This run uses the IHP SG13G2 PDK with a modified .lib file. The gates' delay, capacitance and power values were changed, so the results differ from those of the original IHP SG13G2. The other PDK files (.lef, .gds, wire RC) are unchanged.

<file path="src/rtl/hero_pkg.sv">
`default_nettype none
// ============================================================================
// Module      : hero_pkg
// Description : Shared state encodings, direction codes and screen bounds
//               for the hero sprite mover.
// Revision    : 1.0  initial release
// ============================================================================
package hero_pkg;

  typedef enum logic [1:0] {
    ST_IDLE = 2'd0,
    ST_STEP = 2'd1,
    ST_DONE = 2'd2
  } state_e;

  typedef enum logic [2:0] {
    DIR_NONE  = 3'd0,
    DIR_UP    = 3'd1,
    DIR_DOWN  = 3'd2,
    DIR_LEFT  = 3'd3,
    DIR_RIGHT = 3'd4
  } dir_e;

  localparam int SCREEN_X_MAX = 159;
  localparam int SCREEN_Y_MAX = 119;

  // Codes 0 and 5..7 carry no movement.
  function automatic logic dir_is_legal(input logic [2:0] d);
    return (d >= 3'd1) && (d <= 3'd4);
  endfunction

endpackage
`default_nettype wire

</file>
<file path="src/rtl/hero_step_clamp.sv">
`default_nettype none
// ============================================================================
// Module      : hero_step_clamp
// Description : Next one-pixel position for a direction, saturated to the
//               screen, plus a flag telling whether the step hit a wall.
// Revision    : 1.0  initial release
// ============================================================================
module hero_step_clamp
  import hero_pkg::*;
#(
  parameter int X_MAX = SCREEN_X_MAX,
  parameter int Y_MAX = SCREEN_Y_MAX
) (
  input  logic [7:0] x_in,
  input  logic [6:0] y_in,
  input  logic [2:0] dir,
  output logic [7:0] x_out,
  output logic [6:0] y_out,
  output logic       clamped
);

  localparam logic [8:0] C_X_LIM = 9'(X_MAX);
  localparam logic [7:0] C_Y_LIM = 8'(Y_MAX);

  // One bit of headroom lets underflow show up in the MSB and overflow
  // exceed the limit before anything is truncated to port width.
  logic [8:0] x_wide;
  logic [7:0] y_wide;

  // Compute the unclamped step, then saturate at the screen edges.
  always_comb begin
    x_wide  = {1'b0, x_in};
    y_wide  = {1'b0, y_in};
    x_out   = x_in;
    y_out   = y_in;
    clamped = 1'b0;
    case (dir)
      DIR_UP: begin
        y_wide = {1'b0, y_in} - 8'd1;
        if (y_wide[7]) clamped = 1'b1;
        else           y_out   = y_wide[6:0];
      end
      DIR_DOWN: begin
        y_wide = {1'b0, y_in} + 8'd1;
        if (y_wide > C_Y_LIM) begin
          clamped = 1'b1;
          y_out   = C_Y_LIM[6:0];
        end else begin
          y_out   = y_wide[6:0];
        end
      end
      DIR_LEFT: begin
        x_wide = {1'b0, x_in} - 9'd1;
        if (x_wide[8]) clamped = 1'b1;
        else           x_out   = x_wide[7:0];
      end
      DIR_RIGHT: begin
        x_wide = {1'b0, x_in} + 9'd1;
        if (x_wide > C_X_LIM) begin
          clamped = 1'b1;
          x_out   = C_X_LIM[7:0];
        end else begin
          x_out   = x_wide[7:0];
        end
      end
      default: clamped = 1'b0;
    endcase
  end

endmodule
`default_nettype wire

</file>
<file path="src/rtl/hero_mover.sv">
`default_nettype none
// ============================================================================
// Module      : hero_mover
// Description : Moves the hero sprite STEP_COUNT pixels per accepted command,
//               one pixel per tick, saturating at the screen edges.
// Revision    : 1.0  initial release
// ============================================================================
module hero_mover
  import hero_pkg::*;
#(
  parameter int STEP_COUNT = 8,
  parameter int X_MAX      = SCREEN_X_MAX,
  parameter int Y_MAX      = SCREEN_Y_MAX,
  parameter int X_INIT     = 80,
  parameter int Y_INIT     = 60
) (
  input  logic       clock,
  input  logic       reset,
  input  logic       tick,
  input  logic       go,
  input  logic [2:0] direct,
  input  logic       abort,
  output logic [7:0] xout,
  output logic [6:0] yout,
  output logic       plot,
  output logic       busy,
  output logic       finishmove,
  output logic       blocked
);

  state_e     state_q, state_d;
  logic [2:0] dir_q, dir_d;
  logic [7:0] cnt_q, cnt_d;
  logic [7:0] x_q, x_d;
  logic [6:0] y_q, y_d;
  logic       plot_q, plot_d;
  logic       blocked_q, blocked_d;

  logic [7:0] step_x;
  logic [6:0] step_y;
  logic       step_clamped;

  hero_step_clamp #(
    .X_MAX (X_MAX),
    .Y_MAX (Y_MAX)
  ) u_step_clamp (
    .x_in    (x_q),
    .y_in    (y_q),
    .dir     (dir_q),
    .x_out   (step_x),
    .y_out   (step_y),
    .clamped (step_clamped)
  );

  // Command sequencing: accept, step on ticks, then one-cycle completion.
  always_comb begin
    state_d   = state_q;
    dir_d     = dir_q;
    cnt_d     = cnt_q;
    x_d       = x_q;
    y_d       = y_q;
    plot_d    = 1'b0;
    blocked_d = blocked_q;
    case (state_q)
      ST_IDLE: begin
        if (go) begin
          blocked_d = 1'b0;
          if (dir_is_legal(direct)) begin
            dir_d   = direct;
            cnt_d   = 8'(STEP_COUNT);
            state_d = ST_STEP;
          end else begin
            state_d = ST_DONE;
          end
        end
      end
      ST_STEP: begin
        // Abort wins over a coincident tick: the position is left untouched.
        if (abort) begin
          state_d = ST_DONE;
        end else if (tick) begin
          x_d    = step_x;
          y_d    = step_y;
          plot_d = ~step_clamped;
          cnt_d  = cnt_q - 8'd1;
          if (step_clamped) blocked_d = 1'b1;
          if (cnt_q == 8'd1) state_d = ST_DONE;
        end
      end
      ST_DONE: state_d = ST_IDLE;
      default: state_d = ST_IDLE;
    endcase
  end

  // State and datapath registers with asynchronous reset to the home position.
  always_ff @(posedge clock or posedge reset) begin
    if (reset) begin
      state_q   <= ST_IDLE;
      dir_q     <= DIR_NONE;
      cnt_q     <= 8'd0;
      x_q       <= 8'(X_INIT);
      y_q       <= 7'(Y_INIT);
      plot_q    <= 1'b0;
      blocked_q <= 1'b0;
    end else begin
      state_q   <= state_d;
      dir_q     <= dir_d;
      cnt_q     <= cnt_d;
      x_q       <= x_d;
      y_q       <= y_d;
      plot_q    <= plot_d;
      blocked_q <= blocked_d;
    end
  end

  assign xout       = x_q;
  assign yout       = y_q;
  assign plot       = plot_q;
  assign blocked    = blocked_q;
  assign busy       = (state_q != ST_IDLE);
  assign finishmove = (state_q == ST_DONE);

endmodule
`default_nettype wire
</file>
<file path="config.mk">
export PLATFORM = ihp-sg13g2
export DESIGN_NAME = hero_mover
export DESIGN_NICKNAME = d
export VERILOG_FILES = /design/src/rtl/hero_pkg.sv /design/src/rtl/hero_step_clamp.sv /design/src/rtl/hero_mover.sv
export SDC_FILE = /design/constraint.sdc
export NUM_CORES = 1
export LEC_CHECK = 0
export ABC_AREA = 1
export BUFFER_PORTS_ARGS = -buffer_cell sg13g2_buf_2
export CORE_UTILIZATION = 62
export CTS_CLUSTER_DIAMETER = 40
export CTS_CLUSTER_SIZE = 4
export DETAILED_ROUTE_END_ITERATION = 10
export HOLD_SLACK_MARGIN = 0.03
export LIB_FILES = /design/modified/sg13g2_stdcell_typ_1p20V_25C.lib
export PLACE_DENSITY = 0.87
export SKIP_LAST_GASP = 1
export SYNTH_ARGS = -nofsm -noshare
export SYNTH_HDL_FRONTEND = slang
export SYNTH_SLANG_ARGS = --single-unit
</file>
<file path="constraint.sdc">
create_clock -name clock -period 2.1 [get_ports clock]
set_input_delay 0.315 -clock clock [delete_from_list [all_inputs] [get_ports clock]]
set_output_delay 0.315 -clock clock [all_outputs]
set_load 0.03 [all_outputs]
</file>
<file path="ihp-sg13g2_excerpts/config.mk">
# Some lines of ihp-sg13g2/config.mk
# The design's config.mk overrides what is set with ?=.
export DONT_USE_CELLS += \
sg13g2_lgcp_1 \
sg13g2_sighold \
sg13g2_slgcp_1 \
sg13g2_dfrbp_2
export CORE_MARGIN ?= 17.5
export PLACE_DENSITY ?= 0.65
export MIN_ROUTING_LAYER    ?= Metal2
export MAX_ROUTING_LAYER    ?= Metal5
</file>
<file path="ihp-sg13g2_excerpts/tech.lef">
# Some lines of ihp-sg13g2/lef/sg13g2_tech.lef
LAYER Metal2
  TYPE ROUTING ;
  DIRECTION VERTICAL ;
  PITCH 0.48 ;
  WIDTH 0.20 ;
END Metal2
LAYER Metal3
  TYPE ROUTING ;
  DIRECTION HORIZONTAL ;
  PITCH 0.42 ;
  WIDTH 0.20 ;
END Metal3
LAYER Metal4
  TYPE ROUTING ;
  DIRECTION VERTICAL ;
  PITCH 0.48 ;
  WIDTH 0.20 ;
END Metal4
LAYER Metal5
  TYPE ROUTING ;
  DIRECTION HORIZONTAL ;
  PITCH 0.42 ;
  WIDTH 0.20 ;
END Metal5
# Some lines of ihp-sg13g2/lef/sg13g2_stdcell.lef
SITE CoreSite
  CLASS CORE ;
  SIZE 0.48 BY 3.78 ;
END CoreSite
</file>
<file path="ihp-sg13g2_excerpts/setRC.tcl">
# Some lines of ihp-sg13g2/setRC.tcl
# kohm/um and pF/um, for estimates until the routed wires are extracted.
set_layer_rc -layer Metal2 -resistance 2.53519E-03 -capacitance 1.69121E-04
set_layer_rc -layer Metal3 -resistance 1.54329E-03 -capacitance 1.82832E-04
set_layer_rc -layer Metal4 -resistance 6.31424E-04 -capacitance 1.66454E-04
set_layer_rc -layer Metal5 -resistance 6.84051E-04 -capacitance 8.57431E-05
set_wire_rc -signal -resistance 2.07259E-03 -capacitance 1.73072E-04
set_wire_rc -clock -resistance 2.48603E-03 -capacitance 1.44812E-04
</file>
<file path="ihp-sg13g2_excerpts/modified/cells.lib">
/* Modified .lib (not the original IHP SG13G2 values) */
/* An excerpt, not the whole library; the values are the modified ones that the flow read. It holds,
   for a selection of cell families, the type with the most instances after synthesis of the first
   run. It also covers part of the worst setup path after layout of the first run. Some of that
   path's arcs have their delay table, with only the index points near the path's slews and loads.
   Of an arc's conditions, only those that set its delay on the path are kept. Further tables are
   examples, with their first few index points only. Other cells, attributes and tables are omitted.
   */
/* /design/modified/sg13g2_stdcell_typ_1p20V_25C.lib (modified) */
library (sg13g2_stdcell_typ_1p20V_25C) {
  delay_model : table_lookup;
  capacitive_load_unit (1,pf);
  leakage_power_unit : "1pW";
  time_unit : "1ns";
  voltage_unit : "1V";
  nom_voltage : 1.2;
  power_lut_template (POWER_7x7ds1) {
    variable_1 : input_transition_time;
    variable_2 : total_output_net_capacitance;
  }
  lu_table_template (TIMING_DELAY_7x7ds1) {
    variable_1 : input_net_transition;
    variable_2 : total_output_net_capacitance;
  }
  power_lut_template (passive_POWER_7x1ds1) {
    variable_1 : input_transition_time;
  }
  cell (sg13g2_a21oi_1) {
    area : 9.072;
    cell_leakage_power : 125.925;
    pin (Y) {
      direction : "output";
      function : "!((A1*A2)+B1)";
      max_capacitance : 0.3;
      timing () {
        related_pin : "A1";
        timing_sense : negative_unate;
        timing_type : combinational;
        cell_rise (TIMING_DELAY_7x7ds1) {
          index_1 ("0.0186, 0.0966, 0.174");
          index_2 ("0.001, 0.0234");
          values ( \
            "0.0539467, 0.205508", \
            "0.083545, 0.242836", \
            "0.0997471, 0.27422" \
          );
        }
      }
    }
    pin (A1) {
      direction : "input";
      capacitance : 0.00328517;
    }
    pin (A2) {
      direction : "input";
      capacitance : 0.00332394;
    }
    pin (B1) {
      direction : "input";
      capacitance : 0.00313734;
    }
  }
  cell (sg13g2_and2_1) {
    area : 9.072;
    cell_leakage_power : 196.782;
    pin (X) {
      direction : "output";
      function : "(A*B)";
      max_capacitance : 0.3;
      timing () {
        related_pin : "A";
        timing_sense : positive_unate;
        timing_type : combinational;
        cell_rise (TIMING_DELAY_7x7ds1) {
          index_1 ("0.0186, 0.0966, 0.174");
          index_2 ("0.001, 0.0234");
          values ( \
            "0.0609937, 0.124275", \
            "0.0906082, 0.154785", \
            "0.110042, 0.174979" \
          );
        }
      }
    }
    pin (A) {
      direction : "input";
      capacitance : 0.00312735;
    }
    pin (B) {
      direction : "input";
      capacitance : 0.00311943;
    }
  }
  cell (sg13g2_buf_1) {
    area : 7.2576;
    pin (X) {
      direction : "output";
      function : "A";
      max_capacitance : 0.3;
      timing () {
        related_pin : "A";
        timing_sense : positive_unate;
        timing_type : combinational;
        cell_rise (TIMING_DELAY_7x7ds1) {
          index_1 ("0.0186, 0.0966, 0.174");
          index_2 ("0.001, 0.0234, 0.039, 0.0648");
          values ( \
            "0.0735573, 0.170666, 0.235159, 0.341612", \
            "0.122802, 0.220857, 0.285455, 0.391741", \
            "0.153606, 0.252753, 0.317228, 0.423693" \
          );
        }
      }
    }
    pin (A) {
      direction : "input";
      capacitance : 0.00271607;
    }
  }
  cell (sg13g2_buf_4) {
    area : 14.5152;
    cell_leakage_power : 657.84;
    pin (X) {
      direction : "output";
      function : "A";
      max_capacitance : 1.2;
    }
    pin (A) {
      direction : "input";
      capacitance : 0.00444258;
    }
  }
  cell (sg13g2_dfrbpq_1) {
    area : 48.9888;
    cell_leakage_power : 796.405;
    pin (Q) {
      direction : "output";
      function : "IQ";
      max_capacitance : 0.3;
      timing () {
        related_pin : "CLK";
        timing_sense : non_unate;
        timing_type : rising_edge;
        cell_fall (TIMING_DELAY_7x7ds1) {
          index_1 ("0.0186, 0.0966");
          index_2 ("0.001, 0.0234, 0.039");
          values ( \
            "0.209828, 0.2844, 0.331474", \
            "0.260976, 0.33572, 0.38298" \
          );
        }
      }
    }
    pin (CLK) {
      direction : "input";
      capacitance : 0.00290816;
      internal_power () {
        rise_power (passive_POWER_7x1ds1) {
          index_1 ("0.0186, 0.0966, 0.174");
          values ( \
            "0.0183377, 0.0176964, 0.0177403" \
          );
        }
      }
    }
    pin (D) {
      direction : "input";
      capacitance : 0.0014906;
    }
    pin (RESET_B) {
      direction : "input";
      capacitance : 0.00534099;
    }
    ff (IQ,IQN) {
      clear : "RESET_B'";
      clocked_on : "CLK";
      next_state : "D";
    }
  }
  cell (sg13g2_inv_1) {
    area : 5.4432;
    cell_leakage_power : 66.7834;
    pin (Y) {
      direction : "output";
      function : "!(A)";
      max_capacitance : 0.3;
    }
    pin (A) {
      direction : "input";
      capacitance : 0.0040431;
    }
  }
  cell (sg13g2_inv_2) {
    area : 7.2576;
    pin (Y) {
      direction : "output";
      function : "!(A)";
      max_capacitance : 0.6;
      timing () {
        related_pin : "A";
        timing_sense : negative_unate;
        timing_type : combinational;
        cell_rise (TIMING_DELAY_7x7ds1) {
          index_1 ("0.0966, 0.174");
          index_2 ("0.001, 0.0468, 0.078");
          values ( \
            "0.0329902, 0.124182, 0.168263", \
            "0.0405, 0.156903, 0.206274" \
          );
        }
      }
    }
    pin (A) {
      direction : "input";
      capacitance : 0.00800158;
    }
  }
  cell (sg13g2_inv_4) {
    area : 10.8864;
    pin (Y) {
      direction : "output";
      function : "!(A)";
      max_capacitance : 1.2;
      timing () {
        related_pin : "A";
        timing_sense : negative_unate;
        timing_type : combinational;
        cell_rise (TIMING_DELAY_7x7ds1) {
          index_1 ("0.0186, 0.0966, 0.174");
          index_2 ("0.001, 0.0936");
          values ( \
            "0.0163758, 0.0827214", \
            "0.0304447, 0.124288", \
            "0.0372115, 0.157133" \
          );
        }
      }
    }
    pin (A) {
      direction : "input";
      capacitance : 0.0158218;
    }
  }
  cell (sg13g2_nand2_1) {
    area : 7.2576;
    cell_leakage_power : 147.867;
    pin (Y) {
      direction : "output";
      function : "!(A*B)";
      max_capacitance : 0.3;
      timing () {
        related_pin : "A";
        timing_sense : negative_unate;
        timing_type : combinational;
        cell_fall (TIMING_DELAY_7x7ds1) {
          index_1 ("0.0186, 0.0966, 0.174");
          index_2 ("0.001, 0.0234");
          values ( \
            "0.0307523, 0.126625", \
            "0.0539898, 0.168911", \
            "0.0670882, 0.205222" \
          );
        }
      }
      internal_power () {
        related_pin : "B";
        rise_power (POWER_7x7ds1) {
          index_1 ("0.0186, 0.0966");
          index_2 ("0.001, 0.0234, 0.039");
          values ( \
            "0.00218669, 0.00235208, 0.00232441", \
            "0.00201568, 0.00219948, 0.00220531" \
          );
        }
      }
    }
    pin (A) {
      direction : "input";
      capacitance : 0.00334768;
    }
    pin (B) {
      direction : "input";
      capacitance : 0.00345462;
    }
  }
  cell (sg13g2_nand2_2) {
    area : 10.8864;
    pin (Y) {
      direction : "output";
      function : "!(A*B)";
      max_capacitance : 0.6;
      timing () {
        related_pin : "B";
        timing_sense : negative_unate;
        timing_type : combinational;
        cell_fall (TIMING_DELAY_7x7ds1) {
          index_1 ("0.0186, 0.0966");
          index_2 ("0.001, 0.0468");
          values ( \
            "0.0342106, 0.135849", \
            "0.0585026, 0.173556" \
          );
        }
      }
    }
    pin (A) {
      direction : "input";
      capacitance : 0.00648628;
    }
    pin (B) {
      direction : "input";
      capacitance : 0.00662723;
    }
  }
  cell (sg13g2_nor2_1) {
    area : 7.2576;
    cell_leakage_power : 163.359;
    pin (Y) {
      direction : "output";
      function : "!(A+B)";
      max_capacitance : 0.3;
      timing () {
        related_pin : "A";
        timing_sense : negative_unate;
        timing_type : combinational;
        cell_rise (TIMING_DELAY_7x7ds1) {
          index_1 ("0.0186, 0.0966, 0.174");
          index_2 ("0.001, 0.0234");
          values ( \
            "0.0541128, 0.223063", \
            "0.0846377, 0.263212", \
            "0.101224, 0.298243" \
          );
        }
      }
    }
    pin (A) {
      direction : "input";
      capacitance : 0.00374004;
    }
    pin (B) {
      direction : "input";
      capacitance : 0.00359044;
    }
  }
  cell (sg13g2_o21ai_1) {
    area : 9.072;
    cell_leakage_power : 221.62;
    pin (Y) {
      direction : "output";
      function : "!((A1+A2)*B1)";
      max_capacitance : 0.3;
      timing () {
        related_pin : "B1";
        timing_sense : negative_unate;
        timing_type : combinational;
        when : "(!A1 * A2)";
        cell_rise (TIMING_DELAY_7x7ds1) {
          index_1 ("0.0186, 0.0966, 0.174");
          index_2 ("0.001, 0.0234");
          values ( \
            "0.0322399, 0.127751", \
            "0.0614902, 0.181125", \
            "0.0768901, 0.225643" \
          );
        }
      }
      internal_power () {
        related_pin : "B1";
        rise_power (POWER_7x7ds1) {
          index_1 ("0.0186, 0.0966");
          index_2 ("0.001, 0.0234, 0.039");
          values ( \
            "0.0019678, 0.00256453, 0.00255567", \
            "0.00178959, 0.00229028, 0.00233556" \
          );
        }
      }
    }
    pin (A1) {
      direction : "input";
      capacitance : 0.00407958;
    }
    pin (A2) {
      direction : "input";
      capacitance : 0.00404213;
    }
    pin (B1) {
      direction : "input";
      capacitance : 0.00388365;
    }
  }
  cell (sg13g2_xnor2_1) {
    area : 14.5152;
    cell_leakage_power : 245.406;
    pin (Y) {
      direction : "output";
      function : "!(A^B)";
      max_capacitance : 0.3;
      timing () {
        related_pin : "A";
        timing_sense : non_unate;
        timing_type : combinational;
        cell_rise (TIMING_DELAY_7x7ds1) {
          index_1 ("0.0186, 0.0966, 0.174");
          index_2 ("0.001, 0.0234, 0.039");
          values ( \
            "0.0549401, 0.188279, 0.27911", \
            "0.0827572, 0.220769, 0.311968", \
            "0.100038, 0.248831, 0.340817" \
          );
        }
      }
    }
    pin (A) {
      direction : "input";
      capacitance : 0.00725211;
    }
    pin (B) {
      direction : "input";
      capacitance : 0.00656392;
    }
  }
}
</file>
# results with the modified .lib
The excerpt's cells in the synthesized netlist of the first run.
Instances and area: nand2_1 (count 57, area 413.7 sq um); inv_1 (count 46, area 250.4 sq um); dfrbpq_1 (count 30, area 1469.7 sq um); o21ai_1 (count 29, area 263.1 sq um); nor2_1 (count 15, area 108.9 sq um); a21oi_1 (count 11, area 99.8 sq um); xnor2_1 (count 7, area 101.6 sq um); inv_4 (count 2, area 21.8 sq um); nand2_2 (count 2, area 21.8 sq um); inv_2 (count 2, area 14.5 sq um); buf_4 (count 1, area 14.5 sq um); and2_1 (count 1, area 9.1 sq um); buf_1 (count 1, area 7.3 sq um); types not in the excerpt (11) (count 56, area 558.8 sq um); all cells (count 260, area 3354.8 sq um).

Cell delays on the worst setup path of the routed design of the first run. Loads are pin plus wire capacitance. Wire resistance can move a delay away from a plain table lookup.

Kind: register to register. Launch clock arrival: 0.3551 ns.

Arc by arc: dfrbpq_1 (timing arc CLK->Q, edge in and out rise->fall, wire delay to the input 0.0000 ns, input transition 0.0579 ns, load capacitance 0.0179 pF, cell delay 0.2918 ns); inv_4 (timing arc A->Y, edge in and out fall->rise, wire delay to the input 0.0002 ns, input transition 0.0854 ns, load capacitance 0.0236 pF, cell delay 0.0503 ns); nand2_1 (timing arc A->Y, edge in and out rise->fall, wire delay to the input 0.0002 ns, input transition 0.0404 ns, load capacitance 0.0102 pF, cell delay 0.0789 ns); inv_1 (timing arc A->Y, edge in and out fall->rise, wire delay to the input 0.0001 ns, input transition 0.0757 ns, load capacitance 0.0145 pF, cell delay 0.0820 ns); nand3_1 (timing arc A->Y, edge in and out rise->fall, wire delay to the input 0.0001 ns, input transition 0.0733 ns, load capacitance 0.0194 pF, cell delay 0.1835 ns); inv_1 (timing arc A->Y, edge in and out fall->rise, wire delay to the input 0.0002 ns, input transition 0.1845 ns, load capacitance 0.0217 pF, cell delay 0.1529 ns); o21ai_1 (timing arc B1->Y, edge in and out rise->fall, wire delay to the input 0.0001 ns, input transition 0.1315 ns, load capacitance 0.0106 pF, cell delay 0.1341 ns); inv_1 (timing arc A->Y, edge in and out fall->rise, wire delay to the input 0.0000 ns, input transition 0.1082 ns, load capacitance 0.0074 pF, cell delay 0.0658 ns); nand2_2 (timing arc B->Y, edge in and out rise->fall, wire delay to the input 0.0000 ns, input transition 0.0514 ns, load capacitance 0.0422 pF, cell delay 0.1406 ns); inv_2 (timing arc A->Y, edge in and out fall->rise, wire delay to the input 0.0006 ns, input transition 0.1458 ns, load capacitance 0.0111 pF, cell delay 0.0614 ns); buf_1 (timing arc A->X, edge in and out rise->rise, wire delay to the input 0.0001 ns, input transition 0.0485 ns, load capacitance 0.0347 pF, cell delay 0.2363 ns); nand2_1 (timing arc B->Y, edge in and out rise->fall, wire delay to the input 0.0005 ns, input transition 0.2173 ns, load capacitance 0.0047 pF, cell delay 0.1026 ns); o21ai_1 (timing arc B1->Y, edge in and out fall->rise, wire delay to the input 0.0000 ns, input transition 0.0619 ns, load capacitance 0.0022 pF, cell delay 0.0544 ns).

Data arrival time: 1.9918 ns. Required time: 2.2737 ns. Path slack: 0.2819 ns.

# results with the modified .lib
==> results.sh, run 1 <==
export IMPL_status="finished, final reports clean"
export IMPL_slowest_stage="dfrbpq_1"
export IMPL_drv_cap=0
export IMPL_path_class="reg2reg"
export IMPL_insertion_delay_ns=0.36
export IMPL_syn_nets=268
export IMPL_drtIter0Drc=47
export IMPL_cts_sinks=30
export IMPL_cp_required_ns=2.27
export IMPL_p_int_mw=2.32
export IMPL_crit_top_cell="inv_1"
export IMPL_tightest_slew_ns=0.368
export IMPL_antenna_left=0
export IMPL_finalWirelength_mm=5.52
export IMPL_core_area_um2=5240
export IMPL_syn_area_um2=3350
export IMPL_start_util=0.640
export IMPL_switching_share=0.279
export IMPL_die_y_um=109
export IMPL_synth_warnings=1
export IMPL_fin_nets=313
export IMPL_synth_cell_types=24
export IMPL_yosysTopAreaCell="dfrbpq_1"
export IMPL_drv_slew=0
export IMPL_timing_final_crit_share=0.866
export IMPL_grt_max_degree=9
export IMPL_seq_area_frac_synth=0.438
export IMPL_syn_avg_cell_area_um2=12.9
export IMPL_diodes=0
export IMPL_layout_commonest_cell="nand2_1"
export IMPL_grt_pass1_wl_mm=9.49
export IMPL_period_needed_ns=1.82
export IMPL_grt_overflow=0
export IMPL_tap_cells=0
export IMPL_routed_via_density=5.71
export IMPL_p_clk_frac=0.095
export IMPL_worstPathMaxFanout=7
export IMPL_metal3_length_mm=2.47
export IMPL_fin_skew_ns=0.00613
export IMPL_cts_tree="built"
export IMPL_rows=19
export IMPL_slew_headroom=0.853
export IMPL_ys_ff_latch=30
export IMPL_netlist_area_leader_share=0.438
export IMPL_max_freq_mhz=550
export IMPL_cp_num_buf_inv=6
export IMPL_clockBufferDepth=2
export IMPL_wl_per_cell_um=18.1
export IMPL_setup_tns_ns=0
export IMPL_drc=0
export IMPL_power_density_nw_per_um2=850
export IMPL_p_comb_frac=0.310
export IMPL_hold_buffers=0
export IMPL_via_count=1742
export IMPL_grt_pass1_vias=1725
export IMPL_setup_viol=0
export IMPL_port_buffers=26
export IMPL_die_w_um=109
export IMPL_cts_buffers=9
export IMPL_drive_gt1_frac=0.157
export IMPL_cp_arrival_ns=1.99
export IMPL_area_growth_pct=13.0
export IMPL_io_pins=27
export IMPL_antenna_found_initial=0
export IMPL_vdd_drop_max_v=0.00651
export IMPL_mostFrequentLayoutCells="nand2_1 (57), inv_1 (46), dfrbpq_1 (30)"
export IMPL_wl_metal2_mm=2.95
export IMPL_hold_viol=0
export IMPL_hpwl_mm=4.31
export IMPL_p_sw_uw=899
export IMPL_h_tree_depth=3
export IMPL_seq_power_share=0.595
export IMPL_grtUsageTotal=0.0697
export IMPL_drv_fanout=0
export IMPL_clk_pin_slew_worst_paths_ns=0.06
export IMPL_postCtsSetupRepairBufs=0
export IMPL_hold_path_class="in2reg"
export IMPL_cp_end_kind="register"
export IMPL_max_stage_delay_ns=0.29
export IMPL_rsz0062_at_grt="no"
export IMPL_ys_top_cells_by_area="dfrbpq_1 (44%), nand2_1 (12%), nand3_1 (7.8%)"
export IMPL_first_pass_iters=4
export IMPL_cts_repair_resized=0
export IMPL_worstSetupStartpointType="register"
export IMPL_dieArea_um2=11800
export IMPL_utilization=0.723
export IMPL_gp_congestion=0.467
export IMPL_cp_cell_sequence="inv_4, nand2_1, inv_1, nand3_1, inv_1, o21ai_1, inv_1, nand2_2, inv_2, buf_1, nand2_1, o21ai_1"
export IMPL_postSynthCellCount=260
export IMPL_cts_root_buf="buf_4"
export IMPL_leakage_nw=149
export IMPL_wl_metal4_um=89
export IMPL_cp_top_family="buffers and inverters"
Yosys cell counts (all sizes together):
library cell,instances
dfrbpq,30
o21ai,29
nand2b,4
nor2,19
xor2,1
nor3,3
xnor2,7
a22oi,1
a21o,5
buf,3
and2,1
inv,50
nand3,29
nor4,2
a21oi,11
nand4,4
nand3b,2
nand2,59
sequential cells by signal, indices dropped and copies added, names as in the netlist:
name,flops
blocked,1
cnt_q,8
dir_q,3
plot,1
state_q,2
xout,8
yout,7
logic make-up after synthesis:
kind of cell | count (synthesis) | share of synthesized area
AOI/OAI and AO/OA | 46 | 0.130
DFF | 30 | 0.438
buffers and inverters | 53 | 0.0946
xor gates and xnor gates | 8 | 0.0346
and+or+nand+nor | 123 | 0.302
worst register-to-register path, stage delays in order (launching register included):
cell and delay [ns]:
dfrbpq_1 0.29, inv_4 0.05, nand2_1 0.08, inv_1 0.08, nand3_1 0.18, inv_1 0.15
o21ai_1 0.13, inv_1 0.07, nand2_2 0.14, inv_2 0.06, buf_1 0.24, nand2_1 0.10
o21ai_1 0.05
final cells by class:
| cell class | instances | area (um^2) |
|---|---|---|
| multi-input combinational | 177 | 1570 |
| sequential | 30 | 1470 |
| fill | 268 | 1450 |
| timing repair buffer | 37 | 318 |
| inverter | 50 | 287 |
| clock buffer | 11 | 149 |
per-stage QoR:
stage               hold WS (ns)  area [um^2]  total power, mW  setup slack (ns)  instances
floorplan                  0.390         3350             2.70             0.608        260
global placement           0.391         3640             2.91             0.347        294
detailed placement         0.396         3640             2.93             0.316        294
CTS                        0.193         3790             3.23             0.275        305
global route               0.190         3790             3.38            0.0835        305
finish                     0.200         3790             3.22             0.282        305
final timing paths:
check | startpoint | end | slack, ns | depth (start not counted)
max | state_q[1] | xout[5] | 0.28 | 12
min | direct[0] | dir_q[0] | 0.20 | 3
max reg2reg | state_q[1] | xout[5] | 0.28 | 12
min reg2reg | blocked | blocked | 0.41 | 2
max in group asynchronous | reset | cnt_q[2] | 1.20 | 3
min in group asynchronous | reset | xout[7] | 0.42 | 2
power groups by stage:
stage	Combinational (mW)	Sequential (mW)	Clock, mW
after global routing	1.10	1.94	0.341
after CTS	0.999	1.92	0.315
after floorplan	0.725	1.97	0
final	1.00	1.92	0.306
after global placement	0.981	1.93	0
after detailed placement	0.992	1.94	0
metal layers:
layer,vias to the layer above,track usage,part of all wire
Metal1,949,-,-
Metal3,23,0.109,0.45
Metal4,2,0,0.016
Metal2,768,0.180,0.54
Metal5,-,0,0.00073
Note: power is estimated with default switching activity, not from simulation.
==> run 2: changes to the inputs <==
Settings changed: ABC_AREA 1 to unset, CORE_UTILIZATION 62 to 64, SYNTH_HIERARCHICAL set to 1.
# results with the modified .lib
==> results.sh, run 2 <==
export IMPL_grt_pass1_wl_mm=11.8
export IMPL_core_area_um2=5990
export IMPL_synth_warnings=4
export IMPL_max_stage_delay_ns=0.35
export IMPL_seq_area_frac_synth=0.363
export IMPL_wl_metal4_um=312
export IMPL_drc=0
export IMPL_p_comb_frac=0.350
export IMPL_top_layer="Metal4"
export IMPL_grt_max_degree=9
export IMPL_drive_gt1_frac=0.151
export IMPL_cts_sinks=30
export IMPL_power_density_nw_per_um2=738
export IMPL_synth_cell_types=36
export IMPL_cp_cell_sequence="buf_1, nand2b_2, nor2_1, nand3_1, nand3_1, a22oi_1, inv_1"
export IMPL_area_growth_pct=9.55
export IMPL_die_w_um=115
export IMPL_layout_commonest_cell="dfrbpq_1"
export IMPL_cp_top_family="simple AND/OR/NAND/NOR gates"
export IMPL_multi_input_area_um2=2250
export IMPL_fin_nets=339
export IMPL_io_pins=27
export IMPL_hold_viol=0
export IMPL_hpwl_mm=5.65
export IMPL_ys_top_cells_by_area="dfrbpq_1 (36%), mux2_1 (8.5%), o21ai_1 (4.9%)"
export IMPL_status="finished, final reports clean"
export IMPL_vdd_drop_max_v=0.00755
export IMPL_rows=20
export IMPL_clk_pin_slew_worst_paths_ns=0.07
export IMPL_cts_root_buf="buf_4"
export IMPL_cp_depth=7
export IMPL_synth_most_common_cell="dfrbpq_1"
export IMPL_cp_arrival_ns=2.10
export IMPL_mostFrequentLayoutCells="dfrbpq_1 (30), buf_2 (29), inv_1 (27)"
export IMPL_p_clk_frac=0.096
export IMPL_postCtsSetupRepairBufs=0
export IMPL_port_buffers=26
export IMPL_setup_tns_ns=0
export IMPL_reg2reg_depth=7
export IMPL_drv_slew=0
export IMPL_hold_buffers=0
export IMPL_ys_ff_latch=30
export IMPL_syn_area_um2=4050
export IMPL_tap_cells=0
export IMPL_cp_required_ns=2.31
export IMPL_grt_pass1_vias=2041
export IMPL_leakage_nw=167
export IMPL_diodes=0
export IMPL_ys_top_cells_by_count="dfrbpq_1 (30), inv_1 (27), o21ai_1 (22)"
export IMPL_insertion_delay_ns=0.37
export IMPL_setup_ws_ns=0.215
export IMPL_finalWirelength_mm=7.33
export IMPL_path_class="reg2reg"
export IMPL_hold_path_class="in2reg"
export IMPL_gp_congestion=0.473
export IMPL_via_count=2164
export IMPL_cts_repair_resized=0
export IMPL_p_sw_uw=949
export IMPL_fill_cells=291
export IMPL_postSynthCellCount=281
export IMPL_max_freq_mhz=531
export IMPL_metal3_length_mm=3.07
export IMPL_crit_top_cell="nand3_1"
export IMPL_timing_final_crit_share=0.897
export IMPL_drv_cap=0
export IMPL_start_util=0.676
export IMPL_dieArea_um2=13100
export IMPL_syn_avg_cell_area_um2=14.4
export IMPL_cp_end_kind="register"
export IMPL_slew_headroom=0.819
export IMPL_cts_tree="built"
export IMPL_grtUsageTotal=0.0804
export IMPL_p_int_mw=2.32
export IMPL_switching_share=0.290
export IMPL_drtIter0Drc=187
export IMPL_layout_area_seq_um2=1470
export IMPL_slowest_stage="dfrbpq_1"
export IMPL_routed_via_density=6.54
export IMPL_wl_per_cell_um=22.1
export IMPL_seq_power_share=0.554
export IMPL_first_pass_iters=4
export IMPL_antenna_found_initial=0
export IMPL_tightest_slew_ns=0.455
export IMPL_clockBufferDepth=2
export IMPL_h_tree_depth=3
export IMPL_antenna_left=0
export IMPL_cp_num_buf_inv=2
export IMPL_worstSetupStartpointType="register"
export IMPL_syn_nets=289
export IMPL_setup_viol=0
export IMPL_die_y_um=115
export IMPL_post_place_ws_ns=0.308
export IMPL_wl_metal2_mm=3.95
export IMPL_netlist_area_leader_share=0.363
export IMPL_drv_fanout=0
export IMPL_yosysTopAreaCell="dfrbpq_1"
export IMPL_worstPathMaxFanout=7
export IMPL_ys_flop_type="dfrbpq_1"
export IMPL_period_needed_ns=1.88
export IMPL_rsz0062_at_grt="no"
export IMPL_cts_buffers=9
export IMPL_fin_skew_ns=0.0128
export IMPL_grt_overflow=0
export IMPL_min_path_cells=3
==> run 2: through the flow <==
| stage | total power, mW | cells | util | hold WS, ns | area [um^2] |
|---|---|---|---|---|---|
| 6_report | 3.27 | 331 | 0.741 | 0.236 | 4430 |
| 5_1_grt | 3.42 | 331 | 0.741 | 0.224 | 4430 |
| 4_1_cts | 3.27 | 331 | 0.741 | 0.220 | 4430 |
| 3_5_place_dp | 2.96 | 320 | 0.716 | 0.378 | 4290 |
| 3_3_place_gp | 2.94 | 320 | 0.716 | 0.372 | 4290 |
| 2_1_floorplan | 2.74 | 281 | - | 0.360 | 4050 |
==> run 2: per-layer routing <==
metal   vias to the layer above  track usage
Metal5                        -            0
Metal3                       65        0.123
Metal4                        0      0.00184
Metal2                      975        0.206
Metal1                     1124            -
==> run 2: path summary, 6_finish.rpt <==
kind	startpoint	to	slack, ns
setup / recovery	dir_q[0]	blocked	0.22
hold reg to reg	yout[4]	yout[4]	0.40
max in group asynchronous	reset	yout[5]	1.24
min in group asynchronous	reset	xout[3]	0.33
setup reg to reg	dir_q[0]	blocked	0.22
hold / removal	go	state_q[1]	0.24
==> run 2: cells by family (layout without fill, tap and decap cells) <==
group	count (synthesis)	count (layout)	synth area share
AOI/OAI and AO/OA	62	62	0.153
xor gates and xnor gates	2	2	0.00717
buffers and inverters	39	89	0.0811
DFF	30	30	0.363
muxes	19	19	0.0852
and+or+nand+nor	129	129	0.310
==> run 2: power groups by stage <==
| stage | clock, mW | sequential (mW) | combinational (mW) |
|---|---|---|---|
| finish | 0.313 | 1.81 | 1.15 |
| detailed placement | 0 | 1.83 | 1.13 |
| global placement | 0 | 1.83 | 1.11 |
| floorplan | 0 | 1.86 | 0.876 |
| global route | 0.339 | 1.83 | 1.25 |
| CTS | 0.317 | 1.81 | 1.14 |
==> run 2: final cells by class <==
class                   count  share of cell area
clock buffers              11              0.0336
inverters                  27              0.0331
multi-input cells         212               0.507
flip-flops and latches     30               0.331
repair buffers             51              0.0945
==> run 2: worst min-delay path: stages <==
cell     delay, ns
buf_2         0.10
a21oi_1       0.09
nor3_1        0.05
